### src/rtl/mul_pkg.sv
// Shared types and sizing for the sequential shift-add multiplier.
package mul_pkg;
  typedef enum logic [1:0] {IDLE, RUN, DONE} mul_state_t;
  localparam int MUL_WIDTH = 16;
  localparam int CNT_W     = $clog2(MUL_WIDTH);
endpackage

### src/rtl/seq_mul16_dp.sv
// Multiplier datapath: operand magnitudes, accumulator shift pair, sign flag,
// iteration counter and the final conditional negate into the product register.
module seq_mul16_dp
  import mul_pkg::*;
#(
  parameter int WIDTH = MUL_WIDTH,
  parameter int CW    = $clog2(WIDTH)
) (
  input  logic                 clk,
  input  logic                 rst,
  input  logic                 load_i,
  input  logic                 step_i,
  input  logic                 last_i,
  input  logic                 is_signed_i,
  input  logic [WIDTH-1:0]     a_i,
  input  logic [WIDTH-1:0]     b_i,
  output logic [CW-1:0]        cnt_o,
  output logic [2*WIDTH-1:0]   product_o
);

  logic [WIDTH-1:0]   mag_a_q, mag_a_d;
  logic [WIDTH-1:0]   mag_b_q, mag_b_d;
  logic [2*WIDTH-1:0] acc_q, acc_d;
  logic [2*WIDTH-1:0] product_q, product_d;
  logic [CW-1:0]      cnt_q, cnt_d;
  logic               neg_q, neg_d;

  logic [WIDTH-1:0]   a_abs, b_abs, addend;
  logic [WIDTH:0]     sum;
  logic [2*WIDTH-1:0] acc_step;

  always_comb begin
    // The most-negative operand negates to itself, which reads correctly as unsigned 2^(WIDTH-1).
    a_abs    = (is_signed_i && a_i[WIDTH-1]) ? -a_i : a_i;
    b_abs    = (is_signed_i && b_i[WIDTH-1]) ? -b_i : b_i;
    addend   = mag_b_q[0] ? mag_a_q : '0;
    sum      = {1'b0, acc_q[2*WIDTH-1:WIDTH]} + {1'b0, addend};
    acc_step = {sum, acc_q[WIDTH-1:1]};

    mag_a_d   = mag_a_q;
    mag_b_d   = mag_b_q;
    acc_d     = acc_q;
    cnt_d     = cnt_q;
    neg_d     = neg_q;
    product_d = product_q;

    if (load_i) begin
      mag_a_d = a_abs;
      mag_b_d = b_abs;
      neg_d   = is_signed_i & (a_i[WIDTH-1] ^ b_i[WIDTH-1]);
      acc_d   = '0;
      cnt_d   = '0;
    end else if (step_i) begin
      acc_d   = acc_step;
      mag_b_d = mag_b_q >> 1;
      cnt_d   = cnt_q + CW'(1);
      if (last_i) begin
        product_d = neg_q ? -acc_step : acc_step;
      end
    end
  end

  always_ff @(posedge clk or negedge rst) begin
    if (!rst) begin
      mag_a_q   <= '0;
      mag_b_q   <= '0;
      acc_q     <= '0;
      cnt_q     <= '0;
      neg_q     <= 1'b0;
      product_q <= '0;
    end else begin
      mag_a_q   <= mag_a_d;
      mag_b_q   <= mag_b_d;
      acc_q     <= acc_d;
      cnt_q     <= cnt_d;
      neg_q     <= neg_d;
      product_q <= product_d;
    end
  end

  assign cnt_o     = cnt_q;
  assign product_o = product_q;

endmodule

### src/rtl/seq_mul16.sv
// Sequential shift-add multiplier, WIDTH cycles per operation, unsigned or signed.
// state | meaning: IDLE = waiting for start | RUN = one shift-add per edge | DONE = product valid, ld pulse
module seq_mul16
  import mul_pkg::*;
#(
  parameter int WIDTH = MUL_WIDTH
) (
  input  logic                 clk,
  input  logic                 rst,
  input  logic                 start,
  input  logic                 is_signed,
  input  logic [WIDTH-1:0]     a,
  input  logic [WIDTH-1:0]     b,
  output logic                 busy,
  output logic                 done,
  output logic                 prod_ld,
  output logic [2*WIDTH-1:0]   product
);

  localparam int CW = $clog2(WIDTH);

  mul_state_t    state_q, state_d;
  logic          load, step, last;
  logic [CW-1:0] cnt;

  always_ff @(posedge clk or negedge rst) begin
    if (!rst) state_q <= IDLE;
    else      state_q <= state_d;
  end

  always_comb begin
    state_d = state_q;
    load    = 1'b0;
    step    = 1'b0;
    last    = 1'b0;
    case (state_q)
      IDLE: begin
        if (start) begin
          load    = 1'b1;
          state_d = RUN;
        end
      end
      RUN: begin
        step = 1'b1;
        if (cnt == CW'(WIDTH-1)) begin
          last    = 1'b1;
          state_d = DONE;
        end
      end
      DONE:    state_d = IDLE;
      default: state_d = IDLE;
    endcase
  end

  assign busy    = (state_q != IDLE);
  assign done    = (state_q == DONE);
  assign prod_ld = done;

  seq_mul16_dp #(.WIDTH(WIDTH), .CW(CW)) u_dp (
    .clk         (clk),
    .rst         (rst),
    .load_i      (load),
    .step_i      (step),
    .last_i      (last),
    .is_signed_i (is_signed),
    .a_i         (a),
    .b_i         (b),
    .cnt_o       (cnt),
    .product_o   (product)
  );

endmodule

### config.mk
export PLATFORM = asap7
export DESIGN_NAME = seq_mul16
export DESIGN_NICKNAME = d
export VERILOG_FILES = /design/src/rtl/mul_pkg.sv /design/src/rtl/seq_mul16_dp.sv /design/src/rtl/seq_mul16.sv
export SDC_FILE = /design/constraint.sdc
export NUM_CORES = 1
export LEC_CHECK = 0
export BUFFER_PORTS_ARGS = -buffer_cell BUFx4_ASAP7_75t_R
export CELL_PAD_IN_SITES_DETAIL_PLACEMENT = 0
export CELL_PAD_IN_SITES_GLOBAL_PLACEMENT = 2
export CORE_MARGIN = 1.5
export CORE_UTILIZATION = 41
export CORNER = WC
export CTS_CLUSTER_SIZE = 10
export DETAILED_ROUTE_END_ITERATION = 7
export PLACE_DENSITY = 0.89
export SETUP_SLACK_MARGIN = 50.0
export SLEW_MARGIN = 40
export SYNTH_ARGS = -nofsm -noshare
export SYNTH_HDL_FRONTEND = slang
export SYNTH_HIERARCHICAL = 1
export SYNTH_MINIMUM_KEEP_SIZE = 0
export SYNTH_SLANG_ARGS = --single-unit
export TNS_END_PERCENT = 20
### constraint.sdc
# times in ps, capacitances in fF
create_clock -name clk -period 1040 [get_ports clk]
set_input_delay 260 -clock clk [delete_from_list [all_inputs] [get_ports clk]]
set_output_delay 260 -clock clk [all_outputs]
set_load 5 [all_outputs]
==> impl_metrics.yaml, run 1 <==
floorplan:
  die_area_um2: 383
  rows: 60
  coreArea_um2: 268
  pin_count: 71
  die_height_um: 19.6
  die_w_um: 19.6
  initial_core_util_pct: 42.1
logic_synthesis:
  yosysWarnings: 33
  ys_seq_area_share_pct: 34.3
  async_flop_share_pct: 100
  synth.cell_area_um2: 113
  ys_types: 44
  synth_ff_type: "DFFASRHQNx1"
  synthXorXnorAreaFrac_pct: 9.98
  synth_cells: 844
  synth_compound_area_share_pct: 23.5
  avgSynthCellArea_um2: 0.134
  ys_seq_elements: 102
  yosys.area_share.simple_pct: 22.3
  synth_fa_ha_area_share_pct: 0.181
  synth_comb_area_leader: "compound AO/OA/AOI/OAI gates"
routing:
  firstDrtPassIters: 6
  drt_iter0_drc: 265
  wl_m2_um: 941
  wl_m4_um: 124
  vias: 7461
  wl_um: 2010
  wl_m3_um: 913
  drc: 0
  wl_per_cell_um: 1.85
  avgViaCountPerCell: 6.87
  ant_nets: 0
timing:
  post-route-period-util_pct: 75.8
  setup-violations-final: 0
  relSlewSlack_pct: 46.2
  slew_viol_final: 0
  min_period_ps: 788
  setup_tns_ps: 0
  fin_skew_ps: 8.84
  finalHoldViolations: 0
  fmax_mhz: 1270
  rsz0062_at_grt: "no"
  worst_slew_pin_slew_ps: 172
hold_path:
  hold_path_class: "register to register"
  hold_path_depth: 2
  min_from: "u_dp/product_o[11]"
  min_to: "u_dp/product_o[11]"
worst_setup_path:
  crit_family: "simple AND/OR/NAND/NOR gates"
  slowest_delay_ps: 119
  cp_max_fo: 17
  critical_path.startpoint: "u_dp/mag_b_q[0]"
  worstRegToRegCells: 12
  r2r-end: "u_dp/product_o[29]"
  slowest_stage: "DFFASRHQNx1"
  r2r-start: "u_dp/mag_b_q[0]"
  crit_required_ps: 1114
  rrSetupSlack_ps: 252
  end_kind: "register"
  startpoint_type: "register"
  critPathBufInv: 2
  worstSetupPathType: "register to register"
  worstPathCellList: "BUFx3 -> BUFx12 -> OA21x2 -> OR4x1 -> OR4x1 -> OA211x2 -> NAND3x2 -> AND5x2 -> AND4x2 -> AO21x1 -> XOR2x1 -> OA21x2"
  critPathArrivalTime_ps: 862
global_routing:
  grt_max_degree: 65
  grt_pass1_wl_um: 3310
  grt-ovfl-total: 0
  gr-usage-all-layers_pct: 6.34
  grt_pass1_vias: 6649
clock_tree:
  cts_setup_buffers: 0
  ctsHtreeMaxLevel: 3
  cts_root_buf: "BUFx4"
  cts_buffers: 9
  cts.repair.resized: 0
  clock_path_buffers: 2
  path_clk_slew_ps: 51
  clock_latency_ps: 101
  cts_hold_buf: 0
  cts_sinks: 102
  tritoncts: "done"
pwr:
  p_int_uw: 506
  seqPwrFrac_pct: 25.3
  p_sw_uw: 374
  power_uw: 881
  swShare_pct: 42.4
  worst_ir_drop_vdd_mv: 3.01
  power_leakage_nw: 1210
  clockPowerShare_pct: 5.9
  pwr-share-comb_pct: 68.8
  power.density_nw_per_um2: 6930
place:
  dp.cells: 1060
  gp_congestion: 0.550
  portBuffers: 70
  dp_hpwl_um: 1520
cells_and_area:
  finalNetCount: 998
  num_antenna_cells: 0
  drive_gt1_share_pct: 37.2
  layout_common_cells: "DFFASRHQNx1, TIEHIx1, NAND2x1"
  final-instance-count-excl-fill: 1086
  syn2layout_area_growth_pct: 12.8
outcome:
  status: "complete, no violations"
flow_run:
  maxCapViolCount: 0
[layer usage]
layer	up-vias	GRT usage (%)	part of all wire, %
M7	-	0	0
M3	283	11.5	45
M5	0	1.39	1.7
M1	2967	-	-
M6	0	0	0
M4	26	1.23	6.2
M2	4185	17.1	47
[worst reg2reg max path: cells and delay by family, from the launching register on]
| family | cells | stage delay (ps) |
|---|---|---|
| and+or+nand+nor | 5 | 308 |
| DFF | 1 | 119 |
| xor gates and xnor gates | 1 | 33 |
| buffers and inverters | 2 | 106 |
| AOI/OAI and AO/OA | 4 | 198 |
[synthesized netlist by cell type (4+ instances only)]
cell type	number	area (um2)
BUFx6f	5	0.729
AND5x1	4	0.467
AND2x2	24	2.10
DFFASRHQNx1	102	38.7
INVx1	80	3.50
OA211x2	57	6.65
OA22x2	5	0.729
AO31x2	5	1.17
NOR2x1	24	2.10
OA21x2	52	5.31
BUFx3	4	0.350
OAI21x1	20	2.33
AO21x1	59	5.16
NAND2x1	83	7.26
AND4x1	8	0.816
OR4x1	8	0.816
AOI211x1	9	1.57
BUFx2	84	6.12
AOI21x1	9	1.05
AO221x1	4	0.583
AND3x1	35	3.06
NOR3x1	6	0.962
AND5x2	4	1.17
XOR2x2	32	5.13
OR3x1	43	3.76
OR2x2	16	1.40
XNOR2x2	36	5.77
[power by group through the flow]
stage,logic [mW],registers (mW),clock network (mW)
floorplan,0.585,0.201,0
global placement,0.589,0.226,0
detailed placement,0.602,0.226,0
CTS,0.603,0.223,0.0523
global route,0.637,0.228,0.0549
finish,0.606,0.223,0.0519
[area by class of cell]
class                           instances  area, um2
Clock buffer                            9      0.919
Clock inverter                          7       1.18
Fill cell                            1388        141
Inverter                               81       3.62
Multi-Input combinational cell        565       63.1
Sequential cell                       102       38.7
Tap cell                              120       3.50
Tie cell                              102       4.46
Timing Repair Buffer                  100       11.7
[state kept, by name, indices dropped and copies added, names as in the netlist]
register / count
u_dp/product_o: 32
u_dp/acc_q: 31
u_dp/mag_a_q: 16
u_dp/mag_b_q: 16
u_dp/cnt_o: 4
state_q: 2
u_dp/neg_q: 1
[stage by stage]
stage	hold slack (ps)	setup slack (ps)	area (um2)	util, %
6_report	102	252	127	47.5
5_1_grt	105	233	127	47.5
4_1_cts	102	227	125	46.7
3_5_place_dp	102	222	123	46.0
3_3_place_gp	102	225	121	45.3
2_1_floorplan	90.8	199	117	-
[worst max-delay path by stage]
stage	end	depth (start not counted)	slack, ps
final	u_dp/product_o[29]	12	252
after detailed placement	u_dp/mag_a_q[14]	11	222
after CTS	u_dp/product_o[29]	11	227
after global placement	u_dp/mag_a_q[14]	11	225
after floorplan	u_dp/product_o[31]	15	199
after global routing	u_dp/product_o[31]	12	233
[cell families after synthesis]
| logic type | count (synthesis) |
|---|---|
| xor gates and xnor gates | 70 |
| adders and majority gates | 1 |
| and+or+nand+nor | 263 |
| buffers and inverters | 175 |
| DFF | 102 |
| AOI/OAI and AO/OA | 231 |
| other | 2 |
No activity file was read; power rests on OpenSTA's default activity.
==> run 2, diff against run 1 <==
--- a/config.mk
+++ b/config.mk
@@ -9,11 +9,11 @@
 export CELL_PAD_IN_SITES_DETAIL_PLACEMENT = 0
 export CELL_PAD_IN_SITES_GLOBAL_PLACEMENT = 2
 export CORE_MARGIN = 1.5
-export CORE_UTILIZATION = 41
+export CORE_UTILIZATION = 37
 export CORNER = WC
 export CTS_CLUSTER_SIZE = 10
 export DETAILED_ROUTE_END_ITERATION = 7
-export PLACE_DENSITY = 0.89
+export PLACE_DENSITY = 0.85
 export SETUP_SLACK_MARGIN = 50.0
 export SLEW_MARGIN = 40
 export SYNTH_ARGS = -nofsm -noshare
==> constraint.sdc (replaced) <==
# times in ps, capacitances in fF
create_clock -name clk -period 686 [get_ports clk]
set_input_delay 171.5 -clock clk [delete_from_list [all_inputs] [get_ports clk]]
set_output_delay 171.5 -clock clk [all_outputs]
set_load 5 [all_outputs]
==> run 2 against run 1 <==
Net effect:
- the flow now finishes with violations (negative setup slack)
- clock skew grew 0.071 ps
- final cell count grew 8.5%
- global-route usage is essentially flat
- via count grew 4.9%
- highest routed layer unchanged
==> impl_metrics.yaml, run 2 (synthesis results as in run 1) <==
worst_setup_path:
  crit_required_ps: 760
  startpoint_type: "register"
  worstRegToRegCells: 13
  cp_max_fo: 5
  rrSetupSlack_ps: -28
  critPathArrivalTime_ps: 788
  worstSetupPathType: "register to register"
  end_kind: "register"
clock_tree:
  clock_path_buffers: 2
  cts_buffers: 9
  ctsHtreeMaxLevel: 3
  cts_sinks: 102
  clock_latency_ps: 101
  cts_hold_buf: 0
  cts_root_buf: "BUFx4"
  tritoncts: "done"
  path_clk_slew_ps: 49
pwr:
  power_leakage_nw: 1300
  power_mw: 1.43
  worst_ir_drop_vdd_mv: 2.93
  power.density_nw_per_um2: 10800
cells_and_area:
  syn2layout_area_growth_pct: 18.0
  finalNetCount: 1082
  drive_gt1_share_pct: 42.6
  design_area_um2: 133
  layout_common_cells: "DFFASRHQNx1, TIEHIx1, BUFx2"
  num_antenna_cells: 0
  utilization_pct: 44.1
  largest_reg_flops: 32
timing:
  worst_slack_ps: -28.1
  worst_slew_pin_slew_ps: 170
  post-route-period-util_pct: 104
  finalHoldViolations: 0
  fin_skew_ps: 8.92
  min_period_ps: 714
  rsz0062_at_grt: "yes"
  fmax_mhz: 1400
  setup-violations-final: 8
  relSlewSlack_pct: 47.0
  slew_viol_final: 0
place:
  gp_congestion: 0.539
  placed_area_um2: 129
  portBuffers: 70
  dp_hpwl_um: 1650
  place_ws_ps: -30.6
floorplan:
  die_w_um: 20.5
  pin_count: 71
  rows: 64
  die_height_um: 20.5
  coreArea_um2: 301
  initial_core_util_pct: 37.4
  die_area_um2: 418
routing:
  drc: 0
  wl_m4_um: 145
  wl_m2_um: 971
  wl_um: 2150
  avgViaCountPerCell: 6.65
  wl_m3_um: 994
  firstDrtPassIters: 4
  ant_nets: 0
  drt_iter0_drc: 173
  wl_per_cell_um: 1.83
  vias: 7830
global_routing:
  gr-usage-all-layers_pct: 6.33
  grt_max_degree: 63
  grt-ovfl-total: 0
  grt_pass1_wl_um: 3480
  grt_pass1_vias: 7105
flow_run:
  maxCapViolCount: 0
outcome:
  failed_checks: "negative setup slack"
  status: "complete, but fails checks"
hold_path:
  hold_path_class: "input pin to asynchronous set/reset pin"
run 2: changes by cell type in the layout (fill, tap and decap cells not counted), sizes merged:
| cell | change |
|---|---|
| BUF | +85 |
| CKINVDC | -1 |
run 2: worst paths after layout:
path	endpoint	start
max	u_dp/product_o[31]	u_dp/mag_b_q[0]
min	u_dp/product_o[19]	rst
max reg2reg	u_dp/product_o[31]	u_dp/mag_b_q[0]
min reg2reg	u_dp/product_o[9]	u_dp/product_o[9]
max in group asynchronous	u_dp/mag_b_q[11]	rst
min in group clk	u_dp/product_o[9]	u_dp/product_o[9]
run 2: where the power goes:
group | internal, mW | switching (mW) | leakage (nW)
registers | 0.252 | 0.0676 | 252
logic | 0.562 | 0.472 | 1020
clock network | 0.0249 | 0.0506 | 27.4
total | 0.839 | 0.590 | 1300
run 2: timing repair:
action                                  in CTS  in global routing
setup buffers                                2                  1
endpoints found under the setup margin      15                 16
gates resized for setup                      9                  4
pin swaps                                   16                  7
gates cloned                                 1                  0
run 2: per-stage QoR:
step	std cells	setup TNS, ps	hold WS [ps]
after global placement	1149	-159	102
after global routing	1178	-353	82.2
final	1178	-137	88.4
after detailed placement	1152	-200	102
after CTS	1171	-141	86.2
after floorplan	944	-841	90.8
run 2: area by class of cell:
| cell class | count | area (um2) |
|---|---|---|
| clock buffers | 10 | 0.991 |
| multi-input cells | 565 | 63.4 |
| fillers | 1592 | 168 |
| tie cells | 102 | 4.46 |
| clock inverters | 6 | 0.875 |
| well taps | 128 | 3.73 |
| repair buffers | 184 | 17.3 |
| inverters | 81 | 3.62 |
| flip-flops and latches | 102 | 38.7 |
run 2: routing by layer:
layer | global-route usage (%) | share of wire, % | vias to the layer above
M4 | 1.29 | 6.7 | 28
M5 | 1.51 | 2.0 | 0
M3 | 11.9 | 46 | 299
M6 | 0 | 0 | 0
M1 | - | - | 3134
M7 | 0 | 0 | -
M2 | 16.2 | 45 | 4369
run 2: critical path, cell delays in order, from the launching register on:
cell,delay [ps]
DFFASRHQNx1,96
BUFx3,41
NOR2x2,21
FAx1,67
BUFx3,50
XNOR2x2,52
XNOR2x2,46
AND5x2,60
AND2x4,32
AND5x2,52
AND5x1,56
OA211x2,45
OA21x2,34
OA31x2,37
==> run 3, diff against run 2 <==
--- a/config.mk
+++ b/config.mk
@@ -11,10 +11,8 @@
 export CORE_MARGIN = 1.5
 export CORE_UTILIZATION = 37
 export CORNER = WC
-export CTS_CLUSTER_SIZE = 10
 export DETAILED_ROUTE_END_ITERATION = 7
 export PLACE_DENSITY = 0.85
-export SETUP_SLACK_MARGIN = 50.0
 export SLEW_MARGIN = 40
 export SYNTH_ARGS = -nofsm -noshare
 export SYNTH_HDL_FRONTEND = slang
==> run 3 against run 2 <==
Net effect:
- the flow still finishes with violations (negative setup slack)
- first-iteration DRC count did not move
- critical endpoint unchanged
- sequential power barely moved
- worst setup slack improved by 7.1 ps
==> impl_metrics.yaml, run 3 (synthesis results as in run 1) <==
worst_setup_path:
  crit_required_ps: 760
  worstRegToRegCells: 13
  cp_max_fo: 5
  worstSetupPathType: "register to register"
  critPathArrivalTime_ps: 781
  startpoint_type: "register"
  end_kind: "register"
place:
  portBuffers: 70
  dp.cells: 1147
  gp_congestion: 0.560
  dp_hpwl_um: 1660
timing:
  finalHoldViolations: 0
  slew_viol_final: 0
  fin_skew_ps: 10.2
  worst_slack_ps: -20.9
  rsz0062_at_grt: "yes"
  post-route-period-util_pct: 103
  hold_slack_ps: 67.9
  fmax_mhz: 1410
  setup-violations-final: 8
  min_period_ps: 707
  relSlewSlack_pct: 45.5
  worst_slew_pin_slew_ps: 174
cells_and_area:
  largest_reg_flops: 32
  drive_gt1_share_pct: 41.9
  finalNetCount: 1070
  layout_common_cells: "DFFASRHQNx1, TIEHIx1, NAND2x1"
  fillers: 1569
  final-instance-count-excl-fill: 1166
  num_antenna_cells: 0
  utilization_pct: 44.1
  syn2layout_area_growth_pct: 17.9
floorplan:
  coreArea_um2: 301
  die_height_um: 20.5
  pin_count: 71
  die_area_um2: 418
  initial_core_util_pct: 37.4
  rows: 64
  die_w_um: 20.5
global_routing:
  gr-usage-all-layers_pct: 6.28
  grt_pass1_vias: 6977
  grt_max_degree: 65
  grt-ovfl-total: 0
  grt_pass1_wl_um: 3470
pwr:
  worst_ir_drop_vdd_mv: 2.96
  power.density_nw_per_um2: 10700
  power_leakage_nw: 1280
routing:
  vias: 7767
  wl_per_cell_um: 1.83
  drc: 0
  ant_nets: 0
  wl_um: 2140
  avgViaCountPerCell: 6.66
  drt_iter0_drc: 173
  firstDrtPassIters: 4
clock_tree:
  tritoncts: "done"
  path_clk_slew_ps: 51
  cts_sinks: 102
  ctsHtreeMaxLevel: 3
  clock_latency_ps: 102
  cts_buffers: 9
  cts_root_buf: "BUFx4"
  cts_hold_buf: 0
  clock_path_buffers: 2
hold_path:
  hold_path_class: "input pin to asynchronous set/reset pin"
flow_run:
  maxCapViolCount: 0
outcome:
  failed_checks: "negative setup slack"
  status: "complete, but fails checks"
run 3: repair_timing:
item                                    4_1_cts  5_1_grt
endpoints found under the setup margin        9       12
setup buffers                                 1        0
pin swaps                                    12        6
resized for setup                             5        4
run 3: final timing paths:
path                                            to  slack (ps)         startpoint
worst max-delay path            u_dp/product_o[31]         -21    u_dp/mag_b_q[0]
worst min register to register   u_dp/product_o[9]         102  u_dp/product_o[9]
min in group clk                 u_dp/product_o[9]         102  u_dp/product_o[9]
worst max register to register  u_dp/product_o[31]         -21    u_dp/mag_b_q[0]
max in group asynchronous           u_dp/acc_q[25]         449                rst
worst min-delay path            u_dp/product_o[22]          68                rst
run 3: area by class of cell:
class                      count  area, um2  area share, %
multi-input combinational    565       63.4           47.7
sequential                   102       38.7           29.1
timing repair buffer         172       16.2           12.2
tie                          102       4.46           3.36
tap                          128       3.73           2.81
inverter                      81       3.62           2.72
clock inverter                 7       1.91           1.44
clock buffer                   9      0.919          0.691
run 3: where the power goes:
group          switching [mW]  total, mW  internal [mW]
clock                  0.0558     0.0821         0.0262
sequential             0.0661      0.318          0.252
combinational           0.470       1.02          0.550
total                   0.592       1.42          0.827
run 3: per-layer routing:
layer  share of wire (%)  track usage [%]  up-vias  routed length (um)
M7                     0                0        -                   0
M6                     0                0        0                   0
M5                   1.8             1.41        0                  39
M4                   6.4             1.08       28                 136
M3                    45             11.4      323                 969
M2                    46             16.8     4308                 994
M1                     -                -     3108                   -
run 3: metrics by stage:
| step | instance area [um2] | total power, mW | worst slack [ps] | setup TNS (ps) |
|---|---|---|---|---|
| after CTS | 132 | 1.42 | -19.9 | -111 |
| final | 133 | 1.42 | -20.9 | -113 |
| after global routing | 133 | 1.49 | -46.3 | -337 |
| after global placement | 128 | 1.33 | -29.2 | -159 |
| after detailed placement | 129 | 1.33 | -31.3 | -186 |
| after floorplan | 118 | 1.20 | -111 | -844 |
run 3: worst max-delay path, stage by stage (launching register included):
cell and delay, ps:
DFFASRHQNx1 102, OR3x1 54, INVx2 19, FAx1 54, OR4x1 74, OAI21x1 22, OAI21x1 22, OA211x2 68
NAND3x2 35, AND5x2 56, AND5x1 56, OA211x2 45, OA21x2 34, OA31x2 37
